This design was run with modified .lib files in place of the original ASAP7 PDK's. Gate delays, capacitances and power were changed (see the excerpt below), so these are not the results of the original ASAP7. The PDK's .lef, .gds and wire RC files are unchanged.

===== config.mk =====
export PLATFORM = asap7
export DESIGN_NAME = fwd_hazard_unit
export DESIGN_NICKNAME = d
export VERILOG_FILES = /design/src/rtl/fwd_hazard_unit_pkg.sv /design/src/rtl/fwd_select.sv /design/src/rtl/fwd_hazard_unit.sv
export SDC_FILE = /design/constraint.sdc
export NUM_CORES = 1
export LEC_CHECK = 0
export BUFFER_PORTS_ARGS = -buffer_cell BUFx2_ASAP7_75t_R
export CAP_MARGIN = 20
export CORE_AREA = 3 3 9.3 9.5
export CORNER = WC
export CTS_CLUSTER_SIZE = 25
export DETAILED_ROUTE_END_ITERATION = 7
export DIE_AREA = 0 0 12.3 12.5
export GPL_TIMING_DRIVEN = 0
export PLACE_DENSITY = 0.87
export SLEW_MARGIN = 5
export SYNTH_ARGS = -nofsm -noshare
export SYNTH_HDL_FRONTEND = slang
export SYNTH_SLANG_ARGS = --single-unit
export WC_NLDM_LIB_FILES = /design/modified/asap7sc7p5t_AO_RVT_SS_nldm_211120.lib /design/modified/asap7sc7p5t_INVBUF_RVT_SS_nldm_220122.lib /design/modified/asap7sc7p5t_OA_RVT_SS_nldm_211120.lib /design/modified/asap7sc7p5t_SIMPLE_RVT_SS_nldm_211120.lib /design/modified/asap7sc7p5t_SEQ_RVT_SS_nldm_220123.lib

===== constraint.sdc =====
# times in ps, capacitances in fF
create_clock -name clk_i -period 530 [get_ports clk_i]
set_clock_uncertainty 15 [all_clocks]
set_input_delay 26.5 -clock clk_i [delete_from_list [all_inputs] [get_ports clk_i]]
set_output_delay 26.5 -clock clk_i [all_outputs]
set_load 0.5 [all_outputs]

===== src/rtl/fwd_hazard_unit_pkg.sv =====
// Shared definitions for the forwarding/hazard unit: operand-mux select codes and the zero register.
package fwd_hazard_unit_pkg;

  localparam logic [1:0] FWD_REG = 2'b00;  // ID/EX register value
  localparam logic [1:0] FWD_WB  = 2'b01;  // MEM/WB write-back data
  localparam logic [1:0] FWD_MEM = 2'b10;  // EX/MEM ALU result

  localparam int unsigned REG_ZERO = 0;

endpackage


===== src/rtl/fwd_select.sv =====
// Operand-mux select for one EX source index; the EX/MEM match wins over MEM/WB.
module fwd_select
  import fwd_hazard_unit_pkg::*;
#(
  parameter int unsigned REG_W = 5
) (
  input  logic [REG_W-1:0] src_idx,
  input  logic [REG_W-1:0] mem_rd,
  input  logic             mem_we,
  input  logic [REG_W-1:0] wb_rd,
  input  logic             wb_we,
  output logic [1:0]       sel
);

  localparam logic [REG_W-1:0] ZERO_IDX = REG_W'(REG_ZERO);

  always_comb begin
    sel = FWD_REG;
    if (mem_we && (mem_rd != ZERO_IDX) && (mem_rd == src_idx)) begin
      sel = FWD_MEM;
    end else if (wb_we && (wb_rd != ZERO_IDX) && (wb_rd == src_idx)) begin
      sel = FWD_WB;
    end
  end

endmodule


===== src/rtl/fwd_hazard_unit.sv =====
// Forwarding and load-use hazard controller for the 5-stage pipeline.
// Optional statistics counters are built when FWD_STATS_EN is defined.
module fwd_hazard_unit
  import fwd_hazard_unit_pkg::*;
#(
  parameter int unsigned REG_W = 5
`ifdef FWD_STATS_EN
  ,
  parameter int unsigned CNT_W = 32
`endif
) (
  input  logic             clk_i,
  input  logic             rst_i,
  input  logic [REG_W-1:0] id_rs_i,
  input  logic [REG_W-1:0] id_rt_i,
  input  logic [REG_W-1:0] id_rd_i,
  input  logic             id_regwrite_i,
  input  logic             id_memread_i,
  input  logic             id_use_rt_i,
  input  logic             flush_i,
  output logic [1:0]       fwd_a_o,
  output logic [1:0]       fwd_b_o,
  output logic             stall_o
`ifdef FWD_STATS_EN
  ,
  output logic [CNT_W-1:0] stall_cnt_o,
  output logic [CNT_W-1:0] fwd_cnt_o
`endif
);

  localparam logic [REG_W-1:0] ZERO_IDX = REG_W'(REG_ZERO);

  typedef struct packed {
    logic [REG_W-1:0] rs;
    logic [REG_W-1:0] rt;
    logic [REG_W-1:0] rd;
    logic             we;
    logic             mr;
  } ex_entry_t;

  // Downstream stages only need the destination for forwarding decisions
  typedef struct packed {
    logic [REG_W-1:0] rd;
    logic             we;
  } wr_entry_t;

  ex_entry_t ex_q;
  wr_entry_t mem_q;
  wr_entry_t wb_q;

  // Tracking pipeline; a stall or flush inserts a bubble into EX
  always_ff @(posedge clk_i) begin
    if (rst_i) begin
      ex_q  <= '0;
      mem_q <= '0;
      wb_q  <= '0;
    end else begin
      mem_q <= '{rd: ex_q.rd, we: ex_q.we};
      wb_q  <= mem_q;
      if (flush_i || stall_o) begin
        ex_q <= '0;
      end else begin
        ex_q <= '{rs: id_rs_i, rt: id_rt_i, rd: id_rd_i,
                  we: id_regwrite_i, mr: id_memread_i};
      end
    end
  end

  fwd_select #(.REG_W(REG_W)) u_sel_a (
    .src_idx (ex_q.rs),
    .mem_rd  (mem_q.rd),
    .mem_we  (mem_q.we),
    .wb_rd   (wb_q.rd),
    .wb_we   (wb_q.we),
    .sel     (fwd_a_o)
  );

  fwd_select #(.REG_W(REG_W)) u_sel_b (
    .src_idx (ex_q.rt),
    .mem_rd  (mem_q.rd),
    .mem_we  (mem_q.we),
    .wb_rd   (wb_q.rd),
    .wb_we   (wb_q.we),
    .sel     (fwd_b_o)
  );

  // Load in EX whose destination the ID instruction reads
  always_comb begin
    stall_o = 1'b0;
    if (ex_q.mr && (ex_q.rd != ZERO_IDX)) begin
      stall_o = (ex_q.rd == id_rs_i) || (id_use_rt_i && (ex_q.rd == id_rt_i));
    end
  end

`ifdef FWD_STATS_EN
  always_ff @(posedge clk_i) begin
    if (rst_i) begin
      stall_cnt_o <= '0;
      fwd_cnt_o   <= '0;
    end else begin
      if (stall_o) begin
        stall_cnt_o <= stall_cnt_o + CNT_W'(1);
      end
      if ((fwd_a_o != FWD_REG) || (fwd_b_o != FWD_REG)) begin
        fwd_cnt_o <= fwd_cnt_o + CNT_W'(1);
      end
    end
  end
`endif

endmodule

===== asap7_excerpts/config.mk =====
# Some lines of asap7/config.mk
# The design's config.mk overrides what is set with ?=.
export DONT_USE_CELLS          = *x1p*_ASAP7* *xp*_ASAP7*
export DONT_USE_CELLS          += SDF* ICG*
export IO_PLACER_H             ?= M4
export IO_PLACER_V             ?= M5
export MIN_ROUTING_LAYER       ?= M2
export MIN_CLK_ROUTING_LAYER   ?= M4
export MAX_ROUTING_LAYER       ?= M7

===== asap7_excerpts/tech.lef =====
# Some lines of asap7/lef/asap7_tech_1x_201209.lef
LAYER M1
  TYPE ROUTING ;
  DIRECTION VERTICAL ;
  PITCH 0.036 ;
  WIDTH 0.018 ;
END M1
LAYER M2
  TYPE ROUTING ;
  DIRECTION HORIZONTAL ;
  WIDTH 0.018 ;
  PITCH 0.045 0.036 ;
END M2
LAYER M3
  TYPE ROUTING ;
  DIRECTION VERTICAL ;
  PITCH 0.036 ;
  WIDTH 0.018 ;
END M3
LAYER M4
  TYPE ROUTING ;
  DIRECTION HORIZONTAL ;
  PITCH 0.048 ;
  WIDTH 0.024 ;
END M4
LAYER M5
  TYPE ROUTING ;
  DIRECTION VERTICAL ;
  PITCH 0.048 ;
  WIDTH 0.024 ;
END M5
LAYER M6
  TYPE ROUTING ;
  DIRECTION HORIZONTAL ;
  PITCH 0.064 ;
  WIDTH 0.032 ;
END M6
LAYER M7
  TYPE ROUTING ;
  DIRECTION VERTICAL ;
  PITCH 0.064 ;
  WIDTH 0.032 ;
  TYPE ROUTING ;
  DIRECTION VERTICAL ;
END M7
# Some lines of asap7/lef/asap7sc7p5t_28_R_1x_220121a.lef
SITE asap7sc7p5t
  CLASS CORE ;
  SIZE 0.054 BY 0.270 ;
END asap7sc7p5t

===== asap7_excerpts/setRC.tcl =====
# Some lines of asap7/setRC.tcl
# kohm/um and fF/um, for estimates until the routed wires are extracted.
set_layer_rc -layer M2 -resistance 4.62311E-02 -capacitance 1.84542E-01
set_layer_rc -layer M3 -resistance 3.63251E-02 -capacitance 1.53955E-01
set_layer_rc -layer M4 -resistance 2.03083E-02 -capacitance 1.89434E-01
set_layer_rc -layer M5 -resistance 1.93005E-02 -capacitance 1.71593E-01
set_layer_rc -layer M6 -resistance 1.18619E-02 -capacitance 1.76146E-01
set_layer_rc -layer M7 -resistance 1.25311E-02 -capacitance 1.47030E-01
set_wire_rc -signal -resistance 3.23151E-02 -capacitance 1.73323E-01
set_wire_rc -clock -resistance 5.13971E-02 -capacitance 1.44549E-01

===== asap7_excerpts/modified/cells.lib =====
/* modified .lib (not the original values) */
/* An excerpt, not the whole library; the values are the modified ones that the flow read. It holds,
   for a selection of cell families, the type with the most total area after synthesis (run 1). It
   also covers part of the worst setup path after layout (run 1). Delay tables are given for some
   arcs of that path, cut to the rows and columns near its slews and loads. Where several tables fit
   an arc's edges, the slowest sets its delay; tables that set no delay on this path are left out.
   Further tables are examples, with their first few index points only. Units and nominal
   conditions, the same in each file, are given once. Everything else is left out. */
/* /design/modified/asap7sc7p5t_AO_RVT_SS_nldm_211120.lib (modified) */
library (asap7sc7p5t_AO_RVT_SS_nldm_211120) {
  delay_model : table_lookup;
  capacitive_load_unit (1,ff);
  leakage_power_unit : "1pW";
  time_unit : "1ps";
  voltage_unit : "1V";
  nom_voltage : 0.63;
  lu_table_template (delay_template_7x7_x1) {
    variable_1 : input_net_transition;
    variable_2 : total_output_net_capacitance;
  }
  cell (AO21x2_ASAP7_75t_R) {
    area : 0.10206;
    leakage_power () {
      value : 4837.13;
    }
    pin (Y) {
      direction : output;
      function : "(A1 * A2) + (B)";
      timing () {
        related_pin : "A1";
        timing_sense : positive_unate;
        timing_type : combinational;
        cell_rise (delay_template_7x7_x1) {
          index_1 ("5, 10, 20");
          index_2 ("1.44, 2.88, 5.76");
          values ( \
            "41.8816, 50.1078, 64.509", \
            "43.7574, 51.9804, 66.3939", \
            "47.3841, 55.5722, 69.9795" \
          );
        }
      }
    }
    pin (A1) {
      direction : input;
      capacitance : 0.592196;
      rise_capacitance : 0.592196;
      fall_capacitance : 0.584228;
    }
    pin (A2) {
      direction : input;
      capacitance : 0.609139;
      rise_capacitance : 0.609139;
      fall_capacitance : 0.609019;
    }
    pin (B) {
      direction : input;
      capacitance : 0.609831;
      rise_capacitance : 0.605514;
      fall_capacitance : 0.609831;
    }
  }
}
/* /design/modified/asap7sc7p5t_INVBUF_RVT_SS_nldm_220122.lib (modified) */
library (asap7sc7p5t_INVBUF_RVT_SS_nldm_211120) {
  lu_table_template (delay_template_7x7_x1) {
    variable_1 : input_net_transition;
    variable_2 : total_output_net_capacitance;
  }
  cell (BUFx3_ASAP7_75t_R) {
    area : 0.08748;
    pin (Y) {
      direction : output;
      function : "A";
      timing () {
        related_pin : "A";
        timing_sense : positive_unate;
        timing_type : combinational;
        cell_fall (delay_template_7x7_x1) {
          index_1 ("10, 20, 40, 80");
          index_2 ("1.44, 2.88, 5.76");
          values ( \
            "36.2118, 40.8513, 48.5786", \
            "41.2184, 45.8625, 53.6086", \
            "50.7437, 55.3525, 63.1278", \
            "65.2584, 70.3092, 78.425" \
          );
        }
      }
    }
    pin (A) {
      direction : input;
      capacitance : 0.658232;
      rise_capacitance : 0.658175;
      fall_capacitance : 0.658232;
    }
  }
  cell (BUFx6f_ASAP7_75t_R) {
    area : 0.1458;
    leakage_power () {
      value : 8090.53;
    }
    pin (Y) {
      direction : output;
      function : "A";
    }
    pin (A) {
      direction : input;
      capacitance : 1.25355;
      rise_capacitance : 1.25355;
      fall_capacitance : 1.25218;
    }
  }
}
/* /design/modified/asap7sc7p5t_OA_RVT_SS_nldm_211120.lib (modified) */
library (asap7sc7p5t_OA_RVT_SS_nldm_211120) {
  lu_table_template (delay_template_7x7_x1) {
    variable_1 : input_net_transition;
    variable_2 : total_output_net_capacitance;
  }
  power_lut_template (power_template_7x7_x1) {
    variable_1 : input_transition_time;
    variable_2 : total_output_net_capacitance;
  }
  cell (OA211x2_ASAP7_75t_R) {
    area : 0.11664;
    leakage_power () {
      value : 3501.76;
    }
    pin (Y) {
      direction : output;
      function : "(A1 * B * C) + (A2 * B * C)";
      timing () {
        related_pin : "A1";
        timing_sense : positive_unate;
        timing_type : combinational;
        cell_rise (delay_template_7x7_x1) {
          index_1 ("5, 10");
          index_2 ("1.44, 2.88");
          values ( \
            "37.4556, 43.9148", \
            "38.8292, 45.2726" \
          );
        }
      }
      internal_power () {
        related_pin : "C";
        when : "(!A1 * A2 * B)";
        rise_power (power_template_7x7_x1) {
          index_1 ("5, 10, 20");
          index_2 ("1.44, 2.88, 5.76");
          values ( \
            "0.14853, 0.152422, 0.157957", \
            "0.147832, 0.151735, 0.157321", \
            "0.146602, 0.150816, 0.156323" \
          );
        }
      }
    }
    pin (A1) {
      direction : input;
      capacitance : 0.447993;
      rise_capacitance : 0.445553;
      fall_capacitance : 0.447993;
    }
    pin (A2) {
      direction : input;
      capacitance : 0.476589;
      rise_capacitance : 0.476589;
      fall_capacitance : 0.476143;
    }
    pin (B) {
      direction : input;
      capacitance : 0.361293;
      rise_capacitance : 0.361293;
      fall_capacitance : 0.356336;
    }
    pin (C) {
      direction : input;
      capacitance : 0.371404;
      rise_capacitance : 0.371404;
      fall_capacitance : 0.364586;
    }
  }
}
/* /design/modified/asap7sc7p5t_SIMPLE_RVT_SS_nldm_211120.lib (modified) */
library (asap7sc7p5t_SIMPLE_RVT_SS_nldm_211120) {
  lu_table_template (delay_template_7x7_x1) {
    variable_1 : input_net_transition;
    variable_2 : total_output_net_capacitance;
  }
  power_lut_template (power_template_7x7_x1) {
    variable_1 : input_transition_time;
    variable_2 : total_output_net_capacitance;
  }
  cell (AND3x1_ASAP7_75t_R) {
    area : 0.08748;
    pin (Y) {
      direction : output;
      function : "(A * B * C)";
      timing () {
        related_pin : "B";
        timing_sense : positive_unate;
        timing_type : combinational;
        cell_rise (delay_template_7x7_x1) {
          index_1 ("10, 20, 40");
          index_2 ("0.72, 1.44, 2.88");
          values ( \
            "49.607, 57.9795, 72.5282", \
            "53.0532, 61.3953, 75.9572", \
            "59.7525, 68.0492, 82.5881" \
          );
        }
      }
    }
    pin (A) {
      direction : input;
      capacitance : 0.609021;
      rise_capacitance : 0.607221;
      fall_capacitance : 0.609021;
    }
    pin (B) {
      direction : input;
      capacitance : 0.567358;
      rise_capacitance : 0.567358;
      fall_capacitance : 0.557202;
    }
    pin (C) {
      direction : input;
      capacitance : 0.566481;
      rise_capacitance : 0.566481;
      fall_capacitance : 0.554363;
    }
  }
  cell (AND4x2_ASAP7_75t_R) {
    area : 0.11664;
    leakage_power () {
      value : 5365.74;
    }
    pin (Y) {
      direction : output;
      function : "(A * B * C * D)";
      timing () {
        related_pin : "C";
        timing_sense : positive_unate;
        timing_type : combinational;
        cell_rise (delay_template_7x7_x1) {
          index_1 ("10, 20, 40");
          index_2 ("1.44, 2.88, 5.76");
          values ( \
            "74.8868, 85.4094, 102.551", \
            "77.9008, 88.3932, 105.55", \
            "83.5014, 94.0085, 111.063" \
          );
        }
      }
    }
    pin (A) {
      direction : input;
      capacitance : 0.612629;
      rise_capacitance : 0.612175;
      fall_capacitance : 0.612629;
    }
    pin (B) {
      direction : input;
      capacitance : 0.566261;
      rise_capacitance : 0.566261;
      fall_capacitance : 0.555676;
    }
    pin (C) {
      direction : input;
      capacitance : 0.562233;
      rise_capacitance : 0.562233;
      fall_capacitance : 0.550641;
    }
    pin (D) {
      direction : input;
      capacitance : 0.58185;
      rise_capacitance : 0.58185;
      fall_capacitance : 0.56894;
    }
  }
  cell (NAND2x1_ASAP7_75t_R) {
    area : 0.08748;
    leakage_power () {
      value : 2794.53;
    }
    pin (Y) {
      direction : output;
      function : "(!A) + (!B)";
      timing () {
        related_pin : "A";
        timing_sense : negative_unate;
        timing_type : combinational;
        cell_rise (delay_template_7x7_x1) {
          index_1 ("5, 10");
          index_2 ("0.72, 1.44, 2.88");
          values ( \
            "12.2279, 16.1052, 23.6965", \
            "13.5711, 17.4817, 25.1044" \
          );
        }
      }
    }
    pin (A) {
      direction : input;
      capacitance : 0.721421;
      rise_capacitance : 0.721421;
      fall_capacitance : 0.696088;
    }
    pin (B) {
      direction : input;
      capacitance : 0.721066;
      rise_capacitance : 0.720995;
      fall_capacitance : 0.721066;
    }
  }
  cell (NOR2x1_ASAP7_75t_R) {
    area : 0.08748;
    leakage_power () {
      value : 2840.31;
    }
    pin (Y) {
      direction : output;
      function : "(!A * !B)";
    }
    pin (A) {
      direction : input;
      capacitance : 0.752164;
      rise_capacitance : 0.730474;
      fall_capacitance : 0.752164;
    }
    pin (B) {
      direction : input;
      capacitance : 0.764523;
      rise_capacitance : 0.764523;
      fall_capacitance : 0.763145;
    }
  }
  cell (NOR3x1_ASAP7_75t_R) {
    area : 0.16038;
    pin (Y) {
      direction : output;
      function : "(!A * !B * !C)";
      timing () {
        related_pin : "A";
        timing_sense : negative_unate;
        timing_type : combinational;
        cell_fall (delay_template_7x7_x1) {
          index_1 ("40, 80");
          index_2 ("0.72, 1.44");
          values ( \
            "30.0098, 36.7198", \
            "40.6563, 49.8416" \
          );
        }
      }
    }
    pin (A) {
      direction : input;
      capacitance : 0.98932;
      rise_capacitance : 0.98932;
      fall_capacitance : 0.98556;
    }
    pin (B) {
      direction : input;
      capacitance : 0.959;
      rise_capacitance : 0.930248;
      fall_capacitance : 0.959;
    }
    pin (C) {
      direction : input;
      capacitance : 0.922904;
      rise_capacitance : 0.88852;
      fall_capacitance : 0.922904;
    }
  }
  cell (OR5x1_ASAP7_75t_R) {
    area : 0.11664;
    leakage_power () {
      value : 1876.86;
    }
    pin (Y) {
      direction : output;
      function : "(A) + (B) + (C) + (D) + (E)";
      timing () {
        related_pin : "A";
        timing_sense : positive_unate;
        timing_type : combinational;
        cell_rise (delay_template_7x7_x1) {
          index_1 ("5, 10");
          index_2 ("0.72, 1.44, 2.88");
          values ( \
            "19.9448, 24.2222, 32.2127", \
            "21.4545, 25.7358, 33.7364" \
          );
        }
      }
    }
    pin (A) {
      direction : input;
      capacitance : 0.410599;
      rise_capacitance : 0.410599;
      fall_capacitance : 0.40883;
    }
    pin (B) {
      direction : input;
      capacitance : 0.369528;
      rise_capacitance : 0.364228;
      fall_capacitance : 0.369528;
    }
    pin (C) {
      direction : input;
      capacitance : 0.368215;
      rise_capacitance : 0.361315;
      fall_capacitance : 0.368215;
    }
    pin (D) {
      direction : input;
      capacitance : 0.369303;
      rise_capacitance : 0.361175;
      fall_capacitance : 0.369303;
    }
    pin (E) {
      direction : input;
      capacitance : 0.400919;
      rise_capacitance : 0.391951;
      fall_capacitance : 0.400919;
    }
  }
  cell (XNOR2x2_ASAP7_75t_R) {
    area : 0.16038;
    leakage_power () {
      value : 5739.93;
    }
    pin (Y) {
      direction : output;
      function : "(A * B) + (!A * !B)";
      timing () {
        related_pin : "B";
        timing_sense : negative_unate;
        timing_type : combinational;
        when : "!A";
        cell_rise (delay_template_7x7_x1) {
          index_1 ("20, 40, 80");
          index_2 ("1.44, 2.88");
          values ( \
            "58.9439, 65.533", \
            "66.0307, 72.6309", \
            "75.8676, 82.4492" \
          );
        }
      }
      internal_power () {
        related_pin : "B";
        when : "!A";
        rise_power (power_template_7x7_x1) {
          index_1 ("5, 10");
          index_2 ("1.44, 2.88, 5.76");
          values ( \
            "0.296043, 0.300266, 0.304355", \
            "0.293334, 0.297469, 0.301573" \
          );
        }
      }
    }
    pin (A) {
      direction : input;
      capacitance : 0.99241;
      rise_capacitance : 0.991515;
      fall_capacitance : 0.99241;
    }
    pin (B) {
      direction : input;
      capacitance : 0.94467;
      rise_capacitance : 0.94467;
      fall_capacitance : 0.851013;
    }
  }
}
/* /design/modified/asap7sc7p5t_SEQ_RVT_SS_nldm_220123.lib (modified) */
library (asap7sc7p5t_SEQ_RVT_SS_nldm_220123) {
  lu_table_template (delay_template_7x7) {
    variable_1 : input_net_transition;
    variable_2 : total_output_net_capacitance;
  }
  power_lut_template (passive_power_template_7x1) {
    variable_1 : input_transition_time;
  }
  cell (DFFHQNx1_ASAP7_75t_R) {
    area : 0.2916;
    leakage_power () {
      value : 8752.11;
    }
    pin (QN) {
      direction : output;
      function : "IQN";
      timing () {
        related_pin : "CLK";
        timing_sense : non_unate;
        timing_type : rising_edge;
        cell_fall (delay_template_7x7) {
          index_1 ("40, 80");
          index_2 ("2.88, 5.76, 11.52");
          values ( \
            "113.876, 135.028, 169.655", \
            "125.67, 146.82, 181.458" \
          );
        }
      }
    }
    pin (CLK) {
      direction : input;
      capacitance : 0.446638;
      rise_capacitance : 0.446567;
      fall_capacitance : 0.446638;
      internal_power () {
        when : "(!D * !QN)";
        fall_power (passive_power_template_7x1) {
          index_1 ("5, 10");
          values ( \
            "0.370068, 0.368343" \
          );
        }
      }
    }
    pin (D) {
      direction : input;
      capacitance : 0.524726;
      rise_capacitance : 0.524726;
      fall_capacitance : 0.518657;
    }
    ff (IQN,IQNN) {
      clocked_on : "CLK";
      next_state : "!D";
    }
  }
}

# results with the modified .lib
## After elaboration in Yosys (flattened, before gate mapping)

Cells that the tools add are included.

- Bits in registers: 29
- Input bits: 21
- Output and inout port bits: 5

- Multiplexer cells: 5
- Equality and inequality tests: 6
- Reductions and logical operators: 14

Operators by type and width:

| kind | count |
|---|---|
| $eq A5 B5 Y1 | 6 |
| $reduce_bool A5 Y1 | 3 |
| $logic_and A1 B1 Y1 | 8 |
| $mux W2 | 2 |
| $mux W1 | 3 |
| $logic_or A1 B1 Y1 | 2 |
| $reduce_or A2 Y1 | 1 |

## Depth between registers and ports, before layout

Gate-level depths: netlist (run 1).

- Depth after elaboration: 6
- Mapped depth: 6

## By module

Synthesis (run 1) repeated with hierarchy kept, for this count alone.

- Cells, all modules: 161
- Area total of the unflattened synthesis: 22.337 µm²

Modules (own cells, without submodules):

| module | area each (µm²) | cells an instance | times used | sequential area each (µm²) |
|---|---|---|---|---|
| fwd_hazard_unit | 17.117 | 119 | 1 | 8.456 |
| fwd_select | 2.610 | 21 | 2 | 0.000 |

## Worst setup path before layout (run 1)

Ideal clock, no wire load.

- Path type: reg2reg
- From: register ex_q[3] (netlist name)
- To: register ex_q[0] (netlist name)
- Data arrival time: 418.7 ps
- Setup slack: 65.6 ps
- Setup time: 30.7 ps
- Buffers on the path: 2
- Stages on the path, launching flop included: 6
- Period minus slack after synthesis: 464.4 ps
- Cells stage by stage: DFFHQNx1 -> AND4x2 -> AO21x2 -> BUFx2 -> OA211x2 -> BUFx6f

- Cells in the longest elaborated chain, start to end: 6
- Elaborated cells on any way between the ends: 9
- Classes of those cells: eq/ne: 2; mux: 1; reduce/logical: 6

Ends and longest elaborated chain:

| what | line | source |
|---|---|---|
| from (decl) | fwd_hazard_unit.sv:47 | `ex_entry_t ex_q;` |
| from (signal assigned) | fwd_hazard_unit.sv:63 | `ex_q <= '{rs: id_rs_i, rt: id_rt_i, rd: id_rd_i,` |
| $eq A5 B5 Y1 | fwd_hazard_unit.sv:91 | `stall_o = (ex_q.rd == id_rs_i) \|\| (id_use_rt_i && (ex_q.rd == id_rt_i));` |
| $logic_and A1 B1 Y1 | fwd_hazard_unit.sv:91 |  |
| $logic_or A1 B1 Y1 | fwd_hazard_unit.sv:91 |  |
| $mux W1 * | fwd_hazard_unit.sv:90 | `if (ex_q.mr && (ex_q.rd != ZERO_IDX)) begin` |
| $logic_or A1 B1 Y1 * | fwd_hazard_unit.sv:60 | `if (flush_i \|\| stall_o) begin` |
| $reduce_or A2 Y1 (no line) * | - |  |

Every way passes the cells marked *; elsewhere a longest branch is shown, timed or not.
A chain may end at the register's enable or synchronous reset.

## Worst setup path in the final report (run 1)

- From: register mem_q[1] (netlist name)
- To: output port fwd_b_o[0]

- Cells in the longest elaborated chain, start to end: 4
- Elaborated cells on any way between the ends: 5
- Classes of those cells: eq/ne: 1; mux: 1; reduce/logical: 3

Ends and longest elaborated chain:

| what | line | source |
|---|---|---|
| from (decl) | fwd_hazard_unit.sv:48 | `wr_entry_t mem_q;` |
| from (signal assigned) | fwd_hazard_unit.sv:58 | `mem_q <= '{rd: ex_q.rd, we: ex_q.we};` |
| $reduce_bool A5 Y1 | fwd_select.sv:19 | `if (mem_we && (mem_rd != ZERO_IDX) && (mem_rd == src_idx)) begin` |
| $logic_and A1 B1 Y1 | fwd_select.sv:19 |  |
| $logic_and A1 B1 Y1 * | fwd_select.sv:19 |  |
| $mux W2 * | fwd_select.sv:19 |  |
| to (decl) | fwd_hazard_unit.sv:22 | `output logic [1:0] fwd_b_o,` |

Marks and branches as above.

## Cells and area after synthesis (run 1), for the excerpt's cell types

Cells by type:

| cell type | count | area (µm²) |
|---|---|---|
| DFFHQNx1 | 29 | 8.456 |
| XNOR2x2 | 21 | 3.368 |
| OA211x2 | 17 | 1.983 |
| BUFx6f | 10 | 1.458 |
| NOR2x1 | 15 | 1.312 |
| AND4x2 | 3 | 0.350 |
| OR5x1 | 3 | 0.350 |
| NOR3x1 | 2 | 0.321 |
| NAND2x1 | 3 | 0.262 |
| AND3x1 | 2 | 0.175 |
| AO21x2 | 1 | 0.102 |
| types not in the excerpt (6) | 24 | 2.712 |
| all cells | 130 | 20.849 |

## Cell delays on the worst setup path of the routed design (run 1)

Extracted parasitics: loads include the wires, and delays are computed at the effective capacitance, not at the whole load.

- Path type: reg2out
- Clock arrival at the launching flip-flop: 107.3 ps

Arc by arc:

| cell type | arc | edges | input wire delay (ps) | input transition (ps) | load (fF) | arc delay (ps) | output arrival (ps) |
|---|---|---|---|---|---|---|---|
| DFFHQNx1 | CLK to QN | rise to fall | 0.0 | 56.7 | 3.55 | 123.5 | 230.8 |
| XNOR2x2 | B to Y | fall to rise | 0.5 | 69.5 | 0.69 | 69.9 | 301.2 |
| AND3x1 | B to Y | rise to rise | 0.1 | 20.6 | 0.62 | 52.0 | 353.2 |
| AND4x2 | C to Y | rise to rise | 0.0 | 26.1 | 2.02 | 83.7 | 437.0 |
| NOR3x1 | A to Y | rise to fall | 0.3 | 43.4 | 0.67 | 30.4 | 467.8 |
| BUFx3 | A to Y | fall to fall | 0.0 | 28.7 | 0.76 | 43.2 | 510.9 |

- Data arrival time: 511.0 ps
- Required time: 488.5 ps
- Setup slack: -22.5 ps

# results with the modified .lib
==> results.py, run 1 <==
metrics = {
    "clocking": {
        "cts_tree": "built",
        "clk_path_buf_depth": 2,
        "root_buffer": "BUFx2",
        "cts.sinks": 29,
        "clkLatencyLatePin_ps": 109,
        "cts_buffers": 5,
        "htreeDepth": 2,
        "clk_pin_slew_ps": 60,
    },
    "detailed_routing": {
        "m4_length_um": 79,
        "avgViaCountPerCell": 5.52,
        "dr.pass1.iters": 3,
        "drtIter0Drc": 65,
        "drtAntennaViolNets": 0,
        "wl_per_cell_um": 1.66,
        "vias": 1309,
        "wl_um": 393,
        "wl_m2_um": 109,
        "drc_errors": 0,
        "wl_m3_um": 191,
    },
    "placement": {
        "gp_congestion": 0.483,
        "place_area_sq_um": 24.0,
        "dp_slack_ps": 34.6,
        "placedCellCount": 201,
        "numPortBuffers": 25,
        "dp_hpwl_um": 301,
    },
    "synthesis": {
        "ys_types": 17,
        "ys_seq_area_frac": 0.406,
        "ys_warn_count": 1,
        "syn_inst": 130,
        "syn-cell-area_sq_um": 20.8,
        "syn_area_per_cell_sq_um": 0.160,
        "synth-seq-cells": 29,
        "syn_nets": 151,
    },
    "timing": {
        "holdWs_ps": 23.3,
        "finalCriticalPeriod_ps": 553,
        "setup_viol_count_final": 2,
        "finalCritPeriodShare": 1.04,
        "maxSlewViolCount": 0,
        "setup_ws_ps": -22.5,
        "hold_viol_final": 0,
        "rsz0062_at_grt": "yes",
        "tns_ps": -44.7,
        "fmax_ghz": 1.81,
        "relSlewSlack": 0.673,
        "worst_slew_pin_slew_ps": 105,
    },
    "power_and_ir_drop": {
        "ir_drop_mv": 1.50,
        "finalPower_uw": 90.4,
        "power_density_nw_per_um2": 3370,
        "p_leak_nw": 678,
    },
    "floorplan": {
        "num_rows": 23,
        "dieArea_sq_um": 154,
        "ios": 26,
        "initial_utilization": 0.536,
        "core_area_sq_um": 38.9,
        "die_w_um": 12.3,
        "fp.dieH_um": 12.5,
    },
    "global_route": {
        "grt_max_degree": 18,
        "first_global_vias": 1299,
        "grt_overflow": 0,
        "grt_pass1_wl_um": 612,
        "grt_usage": 0.0319,
    },
    "layout": {
        "mostFrequentLayoutCells": "BUFx2 (65), DFFHQNx1 (29), XNOR2x2 (21)",
        "drive_gt1_frac": 0.691,
        "layoutNonFillerInstCount": 237,
        "final_nets": 211,
        "postLayoutCoreUtil": 0.690,
        "design_area_sq_um": 26.8,
        "area_delta_synth_final_pct": 28.7,
        "mostFrequentLayoutCell": "BUFx2",
        "insertedDiodeCount": 0,
    },
    "worst_setup_path": {
        "rrSetupSlack_ps": 33,
        "worst_path_largest_cell_delay_ps": 124,
        "cp-endpoint": "fwd_b_o[0]",
        "startpoint": "mem_q[1]",
        "end_kind": "primary output",
        "worstPathArrival_ps": 511,
        "criticalPathCategory": "flop to primary output",
        "required_ps": 489,
        "cpLargestDelayFamily": "simple AND/OR/NAND/NOR gates",
        "cp_num_buf_inv": 1,
        "setup.worst_path.start_class": "flop",
        "cp_cell_sequence": "XNOR2x2, AND3x1, AND4x2, NOR3x1, BUFx3",
        "worstRegToRegCells": 5,
        "r2r-start": "ex_q[6]",
        "crit_slowest_cell": "DFFHQNx1",
        "cp_max_fo": 4,
        "cp.depth": 5,
        "regToRegEndpoint": "ex_q[13]",
    },
    "outcome": {
        "outcome": "finished, violations left",
        "failed_checks": "setup timing",
    },
    "worst_hold_path": {
        "hold_path_class": "input pin to flop",
    },
    "flow_run": {
        "drv_cap": 0,
    },
}
where the power goes:
part           leakage [nW]  switching, mW  internal [mW]
Clock                  17.6         0.0170         0.0131
Combinational           446        0.00569        0.00931
Sequential              214        0.00177         0.0429
sequential cells by signal, indices dropped and copies added, names as in the netlist:
| register | count |
|---|---|
| ex_q | 17 |
| wb_q | 6 |
| mem_q | 6 |
cells in the mapped netlist (all sizes together):
cell type,count,share of area
OA21,1,0.0049
DFFHQN,29,0.41
BUF,21,0.11
XOR2,7,0.054
NOR3,2,0.015
OR4,1,0.0049
AO21,1,0.0049
XNOR2,23,0.18
NOR2,15,0.063
AND5,2,0.011
OA211,17,0.095
OR5,3,0.017
AND3,2,0.0084
AND4,3,0.017
NAND2,3,0.013
per-layer routing:
metal	track usage	share of wire
M2	0.0461	0.28
M3	0.0626	0.49
M4	0.0364	0.20
M5	0.0129	0.033
M6	0	0
M7	0	0
cell families (layout without fill, tap and decap cells):
kind of cell              count (synthesis)  count (layout)  synth area share
xor gates and xnor gates                 30              30             0.232
buffers and inverters                    21              82             0.108
AOI/OAI and AO/OA                        19              19             0.105
and+or+nand+nor                          31              31             0.149
DFF                                      29              29             0.406
cell type report:
class	instances	area, sq um
multi-input combinational	80	10.1
timing repair buffer	55	4.08
tap	46	1.34
sequential	29	8.46
fill	145	12.1
clock buffer	7	0.714
buffer	19	2.04
clock inverter	1	0.0729
worst min-delay path by stage:
stage	start	to	slack, ps	cells past startpoint
5_1_grt	id_memread_i	ex_q[0]	14	4
3_3_place_gp	rst_i	wb_q[2]	54	2
4_1_cts	id_rt_i[0]	ex_q[7]	1	3
6_report	id_memread_i	ex_q[0]	23	4
3_5_place_dp	rst_i	wb_q[2]	55	2
2_1_floorplan	rst_i	wb_q[1]	6	1
worst min-delay path, stage by stage:
cell	delay (ps)
BUFx2	26
BUFx2	33
OA211x2	34
BUFx6f	30
repair_timing:
| item | in CTS | in global routing |
|---|---|---|
| hold buffers | 18 | 3 |
| endpoints found under the hold margin | 16 | 3 |
| setup buffers | 8 | 1 |
| pin swaps | 5 | 3 |
| gates resized for setup | 4 | 0 |
| endpoints found under the setup margin | 5 | 5 |
| gates cloned | 0 | 0 |
(Power assumes the default switching activity.)
==> inputs of run 2 (changes only) <==
--- a/config.mk
+++ b/config.mk
@@ -5,15 +5,16 @@
 export SDC_FILE = /design/constraint.sdc
 export NUM_CORES = 1
 export LEC_CHECK = 0
+export ABC_AREA = 1
 export BUFFER_PORTS_ARGS = -buffer_cell BUFx2_ASAP7_75t_R
 export CAP_MARGIN = 20
-export CORE_AREA = 3 3 9.3 9.5
+export CORE_AREA = 3 3 9.7 9.9
 export CORNER = WC
 export CTS_CLUSTER_SIZE = 25
 export DETAILED_ROUTE_END_ITERATION = 7
-export DIE_AREA = 0 0 12.3 12.5
+export DIE_AREA = 0 0 12.7 12.9
 export GPL_TIMING_DRIVEN = 0
-export PLACE_DENSITY = 0.87
+export PLACE_DENSITY = 0.9
 export SLEW_MARGIN = 5
 export SYNTH_ARGS = -nofsm -noshare
 export SYNTH_HDL_FRONTEND = slang
# results with the modified .lib
==> results.py, run 2 <==
metrics = {
    "outcome": {
        "outcome": "finished, final reports clean",
    },
    "worst_setup_path": {
        "cp_max_fo": 12,
        "crit_slowest_cell": "DFFHQNx1",
        "regToRegEndpoint": "ex_q[5]",
        "worst_path_largest_cell_delay_ps": 130,
        "end_kind": "primary output",
        "crit_top_cell": "NAND2x1",
        "cpLargestDelayFamily": "flip-flops",
        "criticalPathCategory": "flop to primary output",
        "worstRegToRegCells": 12,
        "worstPathArrival_ps": 441,
        "rrSetupSlack_ps": 85,
        "r2r-start": "ex_q[3]",
        "cp_cell_sequence": "INVx2, NAND2x1, NAND2x1, NAND2x1, INVx2, NAND3x2, NAND2x2, NAND2x2, INVx1, BUFx2",
        "required_ps": 489,
        "cp_num_buf_inv": 4,
        "setup.worst_path.start_class": "flop",
    },
    "floorplan": {
        "initial_utilization": 0.585,
        "fp.dieH_um": 12.9,
        "dieArea_sq_um": 164,
        "num_rows": 24,
        "die_w_um": 12.7,
        "core_area_sq_um": 43.0,
        "ios": 26,
    },
    "timing": {
        "maxSlewViolCount": 0,
        "holdWs_ps": 2.25,
        "rsz0062_at_grt": "no",
        "finalCriticalPeriod_ps": 483,
        "relSlewSlack": 0.682,
        "hold_viol_final": 0,
        "tns_ps": 0,
        "fmax_ghz": 2.07,
        "worst_slew_pin_slew_ps": 102,
        "setup_viol_count_final": 0,
        "finalCritPeriodShare": 0.911,
    },
    "global_route": {
        "grt_pass1_wl_um": 819,
        "grt_overflow": 0,
        "first_global_vias": 1825,
        "grt_usage": 0.0396,
        "grt_max_degree": 19,
    },
    "power_and_ir_drop": {
        "p_leak_nw": 759,
        "power_density_nw_per_um2": 2670,
        "internal_power_uw": 59.8,
        "ir_drop_mv": 0.822,
        "switching_power_uw": 29.8,
        "clkPwrFrac": 0.277,
        "p_comb_frac": 0.227,
        "p_sw_frac": 0.330,
        "seqPwrFrac": 0.496,
    },
    "worst_hold_path": {
        "hold_path_class": "input pin to flop",
        "min_delay_path_depth": 5,
        "min_to": "ex_q[3]",
        "hp-start": "flush_i",
    },
    "synthesis": {
        "netlist.area_leader.share": 0.336,
        "synth_common_cells": "NAND2x1 (40), INVx1 (32), DFFHQNx1 (29), NAND3x1 (26), XNOR2x2 (20)",
        "syn-cell-area_sq_um": 25.2,
        "synth-seq-cells": 29,
        "ys.flop_type": "DFFHQNx1",
        "syn_area_per_cell_sq_um": 0.130,
        "synth_largest_area_cell": "DFFHQNx1",
        "ys_warn_count": 1,
        "syn_inst": 194,
        "synthArstFlopShare": 0,
        "ys_seq_area_frac": 0.336,
        "syn_nets": 215,
        "ys_types": 17,
        "synth.most_common_cell": "NAND2x1",
        "ys_top_cells_by_area": "DFFHQNx1 (34%), NAND3x1 (17%), NAND2x1 (14%)",
    },
    "detailed_routing": {
        "wl_um": 540,
        "drc_errors": 0,
        "drtAntennaViolNets": 0,
        "avgViaCountPerCell": 5.21,
        "wl_m2_um": 148,
        "vias": 1792,
        "wl_m3_um": 300,
        "maxUsedRoutingLayer": "M5",
        "dr.pass1.iters": 3,
        "wl_per_cell_um": 1.57,
        "drtIter0Drc": 15,
        "m4_length_um": 61,
    },
    "clocking": {
        "cts_buffers": 5,
        "root_buffer": "BUFx2",
        "htreeDepth": 2,
        "cts.sinks": 29,
        "cts_tree": "built",
        "clkLatencyLatePin_ps": 111,
        "clk_pin_slew_ps": 63,
        "clk_path_buf_depth": 2,
    },
    "placement": {
        "gp_congestion": 0.496,
        "place_area_sq_um": 28.4,
        "dp_hpwl_um": 324,
        "numPortBuffers": 25,
    },
    "layout": {
        "final_nets": 316,
        "insertedDiodeCount": 0,
        "area_delta_synth_final_pct": 34.3,
        "design_area_sq_um": 33.8,
        "top_register": "ex_q",
        "nFillCells": 160,
        "mostFrequentLayoutCells": "BUFx2 (100), NAND2x1 (40), INVx1 (33)",
        "top_regs": "ex_q: 17 flops, mem_q: 6 flops, wb_q: 6 flops",
        "largest_reg_flops": 17,
        "mostFrequentLayoutCell": "BUFx2",
        "drive_gt1_frac": 0.503,
        "seqCellArea_sq_um": 8.46,
        "multi_input_area_sq_um": 13.7,
    },
    "flow_run": {
        "drv_cap": 0,
    },
}
[run 2: cell type report]
class                      instances  area share
timing repair buffer              95       0.205
buffer                             2     0.00561
clock buffer                       5      0.0108
sequential                        29       0.250
multi-input combinational        112       0.405
clock inverter                     3     0.00561
inverter                          50      0.0764
tap                               48      0.0414
[run 2: metrics by stage]
| stage | util | instances | setup WS (ps) | power [mW] |
|---|---|---|---|---|
| after CTS | 0.767 | 333 | 21.4 | 0.0891 |
| final | 0.785 | 344 | 47.4 | 0.0904 |
| after detailed placement | 0.660 | 267 | 123 | 0.0620 |
| after global routing | 0.785 | 344 | 26.8 | 0.0932 |
| after floorplan | - | 194 | 172 | 0.0583 |
| after global placement | 0.660 | 267 | 128 | 0.0617 |
[run 2: worst max-delay path by stage]
| stage | from | end | slack, ps | cells after the start |
|---|---|---|---|---|
| 2_1_floorplan | ex_q[3] | ex_q[0] | 172 | 11 |
| 3_3_place_gp | ex_q[3] | stall_o | 128 | 11 |
| 3_5_place_dp | ex_q[3] | stall_o | 123 | 11 |
| 4_1_cts | ex_q[3] | stall_o | 21 | 7 |
| 5_1_grt | ex_q[3] | stall_o | 27 | 10 |
| 6_report | ex_q[3] | stall_o | 47 | 10 |
[run 2: logic make-up after synthesis]
| family | after synthesis | synth area share |
|---|---|---|
| XOR/XNOR | 20 | 0.127 |
| buffers and inverters | 53 | 0.121 |
| flip-flops | 29 | 0.336 |
| AND/OR/NAND/NOR | 89 | 0.402 |
| AO/OA/AOI/OAI | 3 | 0.0139 |
[run 2: per-layer routing]
layer  vias up  global-route usage
M6           0                   0
M3          78              0.0924
M5           0              0.0180
M1         762                   -
M7           -                   0
M2         936              0.0554
M4          16              0.0261
[run 2: power groups by stage]
stage	Combinational [mW]	Clock, mW	Sequential, mW
2_1_floorplan	0.0120	0	0.0463
3_5_place_dp	0.0154	0	0.0466
4_1_cts	0.0195	0.0248	0.0448
5_1_grt	0.0214	0.0268	0.0450
6_report	0.0205	0.0251	0.0448
3_3_place_gp	0.0152	0	0.0465
[run 2: tightest hold or removal path: cells and delay by family]
family / cells / cell delay (ps)
AND/OR/NAND/NOR: 2 / 68
buffers and inverters: 3 / 69
[run 2: repair_timing]
action | CTS | global route
setup buffers | 5 | 11
pin swaps | 0 | 1
endpoints found under the setup margin | 1 | 1
hold buffers | 54 | 0
gates resized for setup | 0 | 0
endpoints found under the hold margin | 19 | 0
==> inputs of run 3 (changes only) <==
--- a/config.mk
+++ b/config.mk
@@ -15,6 +15,7 @@
 export DIE_AREA = 0 0 12.7 12.9
 export GPL_TIMING_DRIVEN = 0
 export PLACE_DENSITY = 0.9
+export SKIP_CTS_REPAIR_TIMING = 1
 export SLEW_MARGIN = 5
 export SYNTH_ARGS = -nofsm -noshare
 export SYNTH_HDL_FRONTEND = slang
==> constraint.sdc (replaced) <==
# times in ps, capacitances in fF
create_clock -name clk_i -period 530 [get_ports clk_i]
set_clock_uncertainty 15 [all_clocks]
set_input_delay 159 -clock clk_i [delete_from_list [all_inputs] [get_ports clk_i]]
set_output_delay 159 -clock clk_i [all_outputs]
set_load 0.5 [all_outputs]
# results with the modified .lib
==> results.py, run 3 (synthesized netlist as in run 2, its figures left out) <==
metrics = {
    "power_and_ir_drop": {
        "p_leak_nw": 720,
        "power_density_nw_per_um2": 2750,
        "ir_drop_mv": 0.727,
    },
    "layout": {
        "design_area_sq_um": 31.1,
        "drive_gt1_frac": 0.436,
        "insertedDiodeCount": 0,
        "postLayoutCoreUtil": 0.722,
        "seqCellArea_sq_um": 8.46,
        "layoutNonFillerInstCount": 305,
        "area_delta_synth_final_pct": 23.5,
        "top_regs": "ex_q: 17 flops, mem_q: 6 flops, wb_q: 6 flops",
        "largest_reg_flops": 17,
        "nFillCells": 187,
        "final_nets": 277,
        "mostFrequentLayoutCell": "BUFx2",
        "top_register": "ex_q",
        "mostFrequentLayoutCells": "BUFx2 (55), NAND2x1 (40), INVx1 (31)",
        "multi_input_area_sq_um": 13.7,
    },
    "detailed_routing": {
        "vias": 1537,
        "avgViaCountPerCell": 5.04,
        "drtIter0Drc": 13,
        "wl_per_cell_um": 1.34,
        "drtAntennaViolNets": 0,
        "wl_um": 409,
        "dr.pass1.iters": 2,
        "drc_errors": 0,
    },
    "outcome": {
        "failed_checks": "setup timing",
        "outcome": "finished, violations left",
    },
    "worst_setup_path": {
        "cp-endpoint": "fwd_b_o[0]",
        "worst_path_largest_cell_delay_ps": 116,
        "criticalPathCategory": "flop to primary output",
        "r2r-start": "ex_q[3]",
        "setup.worst_path.start_class": "flop",
        "worstPathArrival_ps": 421,
        "cp_max_fo": 3,
        "cpLargestDelayFamily": "flip-flops",
        "required_ps": 356,
        "crit_top_cell": "NAND2x1",
        "end_kind": "primary output",
        "regToRegEndpoint": "ex_q[13]",
        "cp_num_buf_inv": 3,
        "crit_slowest_cell": "DFFHQNx1",
        "cp.depth": 8,
        "cp_cell_sequence": "XNOR2x2, NAND2x1, NOR2x1, NAND2x1, INVx1, NAND2x1, INVx1, BUFx3",
        "startpoint": "wb_q[1]",
        "rrSetupSlack_ps": 66,
        "worstRegToRegCells": 10,
    },
    "timing": {
        "maxSlewViolCount": 0,
        "setup_ws_ps": -65.1,
        "relSlewSlack": 0.679,
        "fmax_ghz": 1.68,
        "finalCriticalPeriod_ps": 595,
        "setup_viol_count_final": 5,
        "rsz0062_at_grt": "yes",
        "worst_slew_pin_slew_ps": 103,
        "hold_viol_final": 0,
        "finalCritPeriodShare": 1.12,
    },
    "clocking": {
        "clk_pin_slew_ps": 59,
        "root_buffer": "BUFx2",
        "clkLatencyLatePin_ps": 108,
        "cts_tree": "built",
        "cts.sinks": 29,
        "cts_buffers": 5,
        "clk_path_buf_depth": 2,
        "htreeDepth": 2,
    },
    "placement": {
        "gp_congestion": 0.496,
        "dp_hpwl_um": 324,
        "placedCellCount": 267,
        "numPortBuffers": 25,
        "place_area_sq_um": 28.4,
    },
    "global_route": {
        "first_global_vias": 1484,
        "grt_pass1_wl_um": 632,
        "grt_max_degree": 11,
        "grt_overflow": 0,
        "grt_usage": 0.0306,
    },
    "floorplan": {
        "core_area_sq_um": 43.0,
        "initial_utilization": 0.585,
        "ios": 26,
        "num_rows": 24,
        "die_w_um": 12.7,
        "fp.dieH_um": 12.9,
        "dieArea_sq_um": 164,
    },
    "flow_run": {
        "drv_cap": 0,
    },
    "worst_hold_path": {
        "hold_path_class": "input pin to flop",
    },
}
==> run 3: cell count changes in the layout (fill, tap and decap cells not counted), sizes merged <==
| cell | previous run | this run |
|---|---|---|
| BUF | 102 | 63 |
==> run 3: cell type report <==
cell class / count / area share
Buffer: 2 / 0.00610
Clock buffer: 5 / 0.0117
Clock inverter: 3 / 0.00610
Inverter: 50 / 0.0840
Multi-Input combinational cell: 112 / 0.440
Sequential cell: 29 / 0.272
Tap cell: 48 / 0.0450
Timing Repair Buffer: 56 / 0.135
==> run 3: worst min path at each step <==
stage                           from       end  slack (ps)  cells after the start
after global routing      id_rd_i[3]   ex_q[5]          44                      3
final                     id_rd_i[1]   ex_q[3]          56                      3
after global placement       ex_q[1]  mem_q[0]          68                      1
after detailed placement     ex_q[1]  mem_q[0]          69                      1
after CTS                 id_rd_i[3]   ex_q[5]          53                      3
after floorplan              ex_q[1]  mem_q[0]          68                      1
==> run 3: per-layer routing <==
metal  routed length [um]  GRT usage
M2                    124     0.0489
M3                    198     0.0568
M4                     57     0.0270
M5                     30     0.0190
M6                      0          0
M7                      0          0
==> run 3: metrics by stage <==
step / worst slack (ps) / power (mW) / TNS [ps] / hold slack [ps]
floorplan: 13.3 / 0.0583 / 0 / 68.0
global placement: -85.6 / 0.0617 / -85.6 / 68.1
detailed placement: -88.9 / 0.0620 / -88.9 / 69.4
CTS: -144 / 0.0851 / -434 / 52.8
global route: -90.9 / 0.0893 / -422 / 43.7
finish: -65.1 / 0.0853 / -300 / 56.1
==> run 3: power by group <==
group	leakage (nW)	internal [mW]	switching [mW]
Combinational	496	0.00778	0.00800
Clock	10.0	0.00682	0.0174
Sequential	214	0.0429	0.00168
==> run 3: worst register-to-register path, delay by kind of cell, from the launching register on <==
kind,cells,stage delay (ps)
buffers and inverters,6,230
AND/OR/NAND/NOR,3,53
AO/OA/AOI/OAI,1,17
flip-flops,1,126
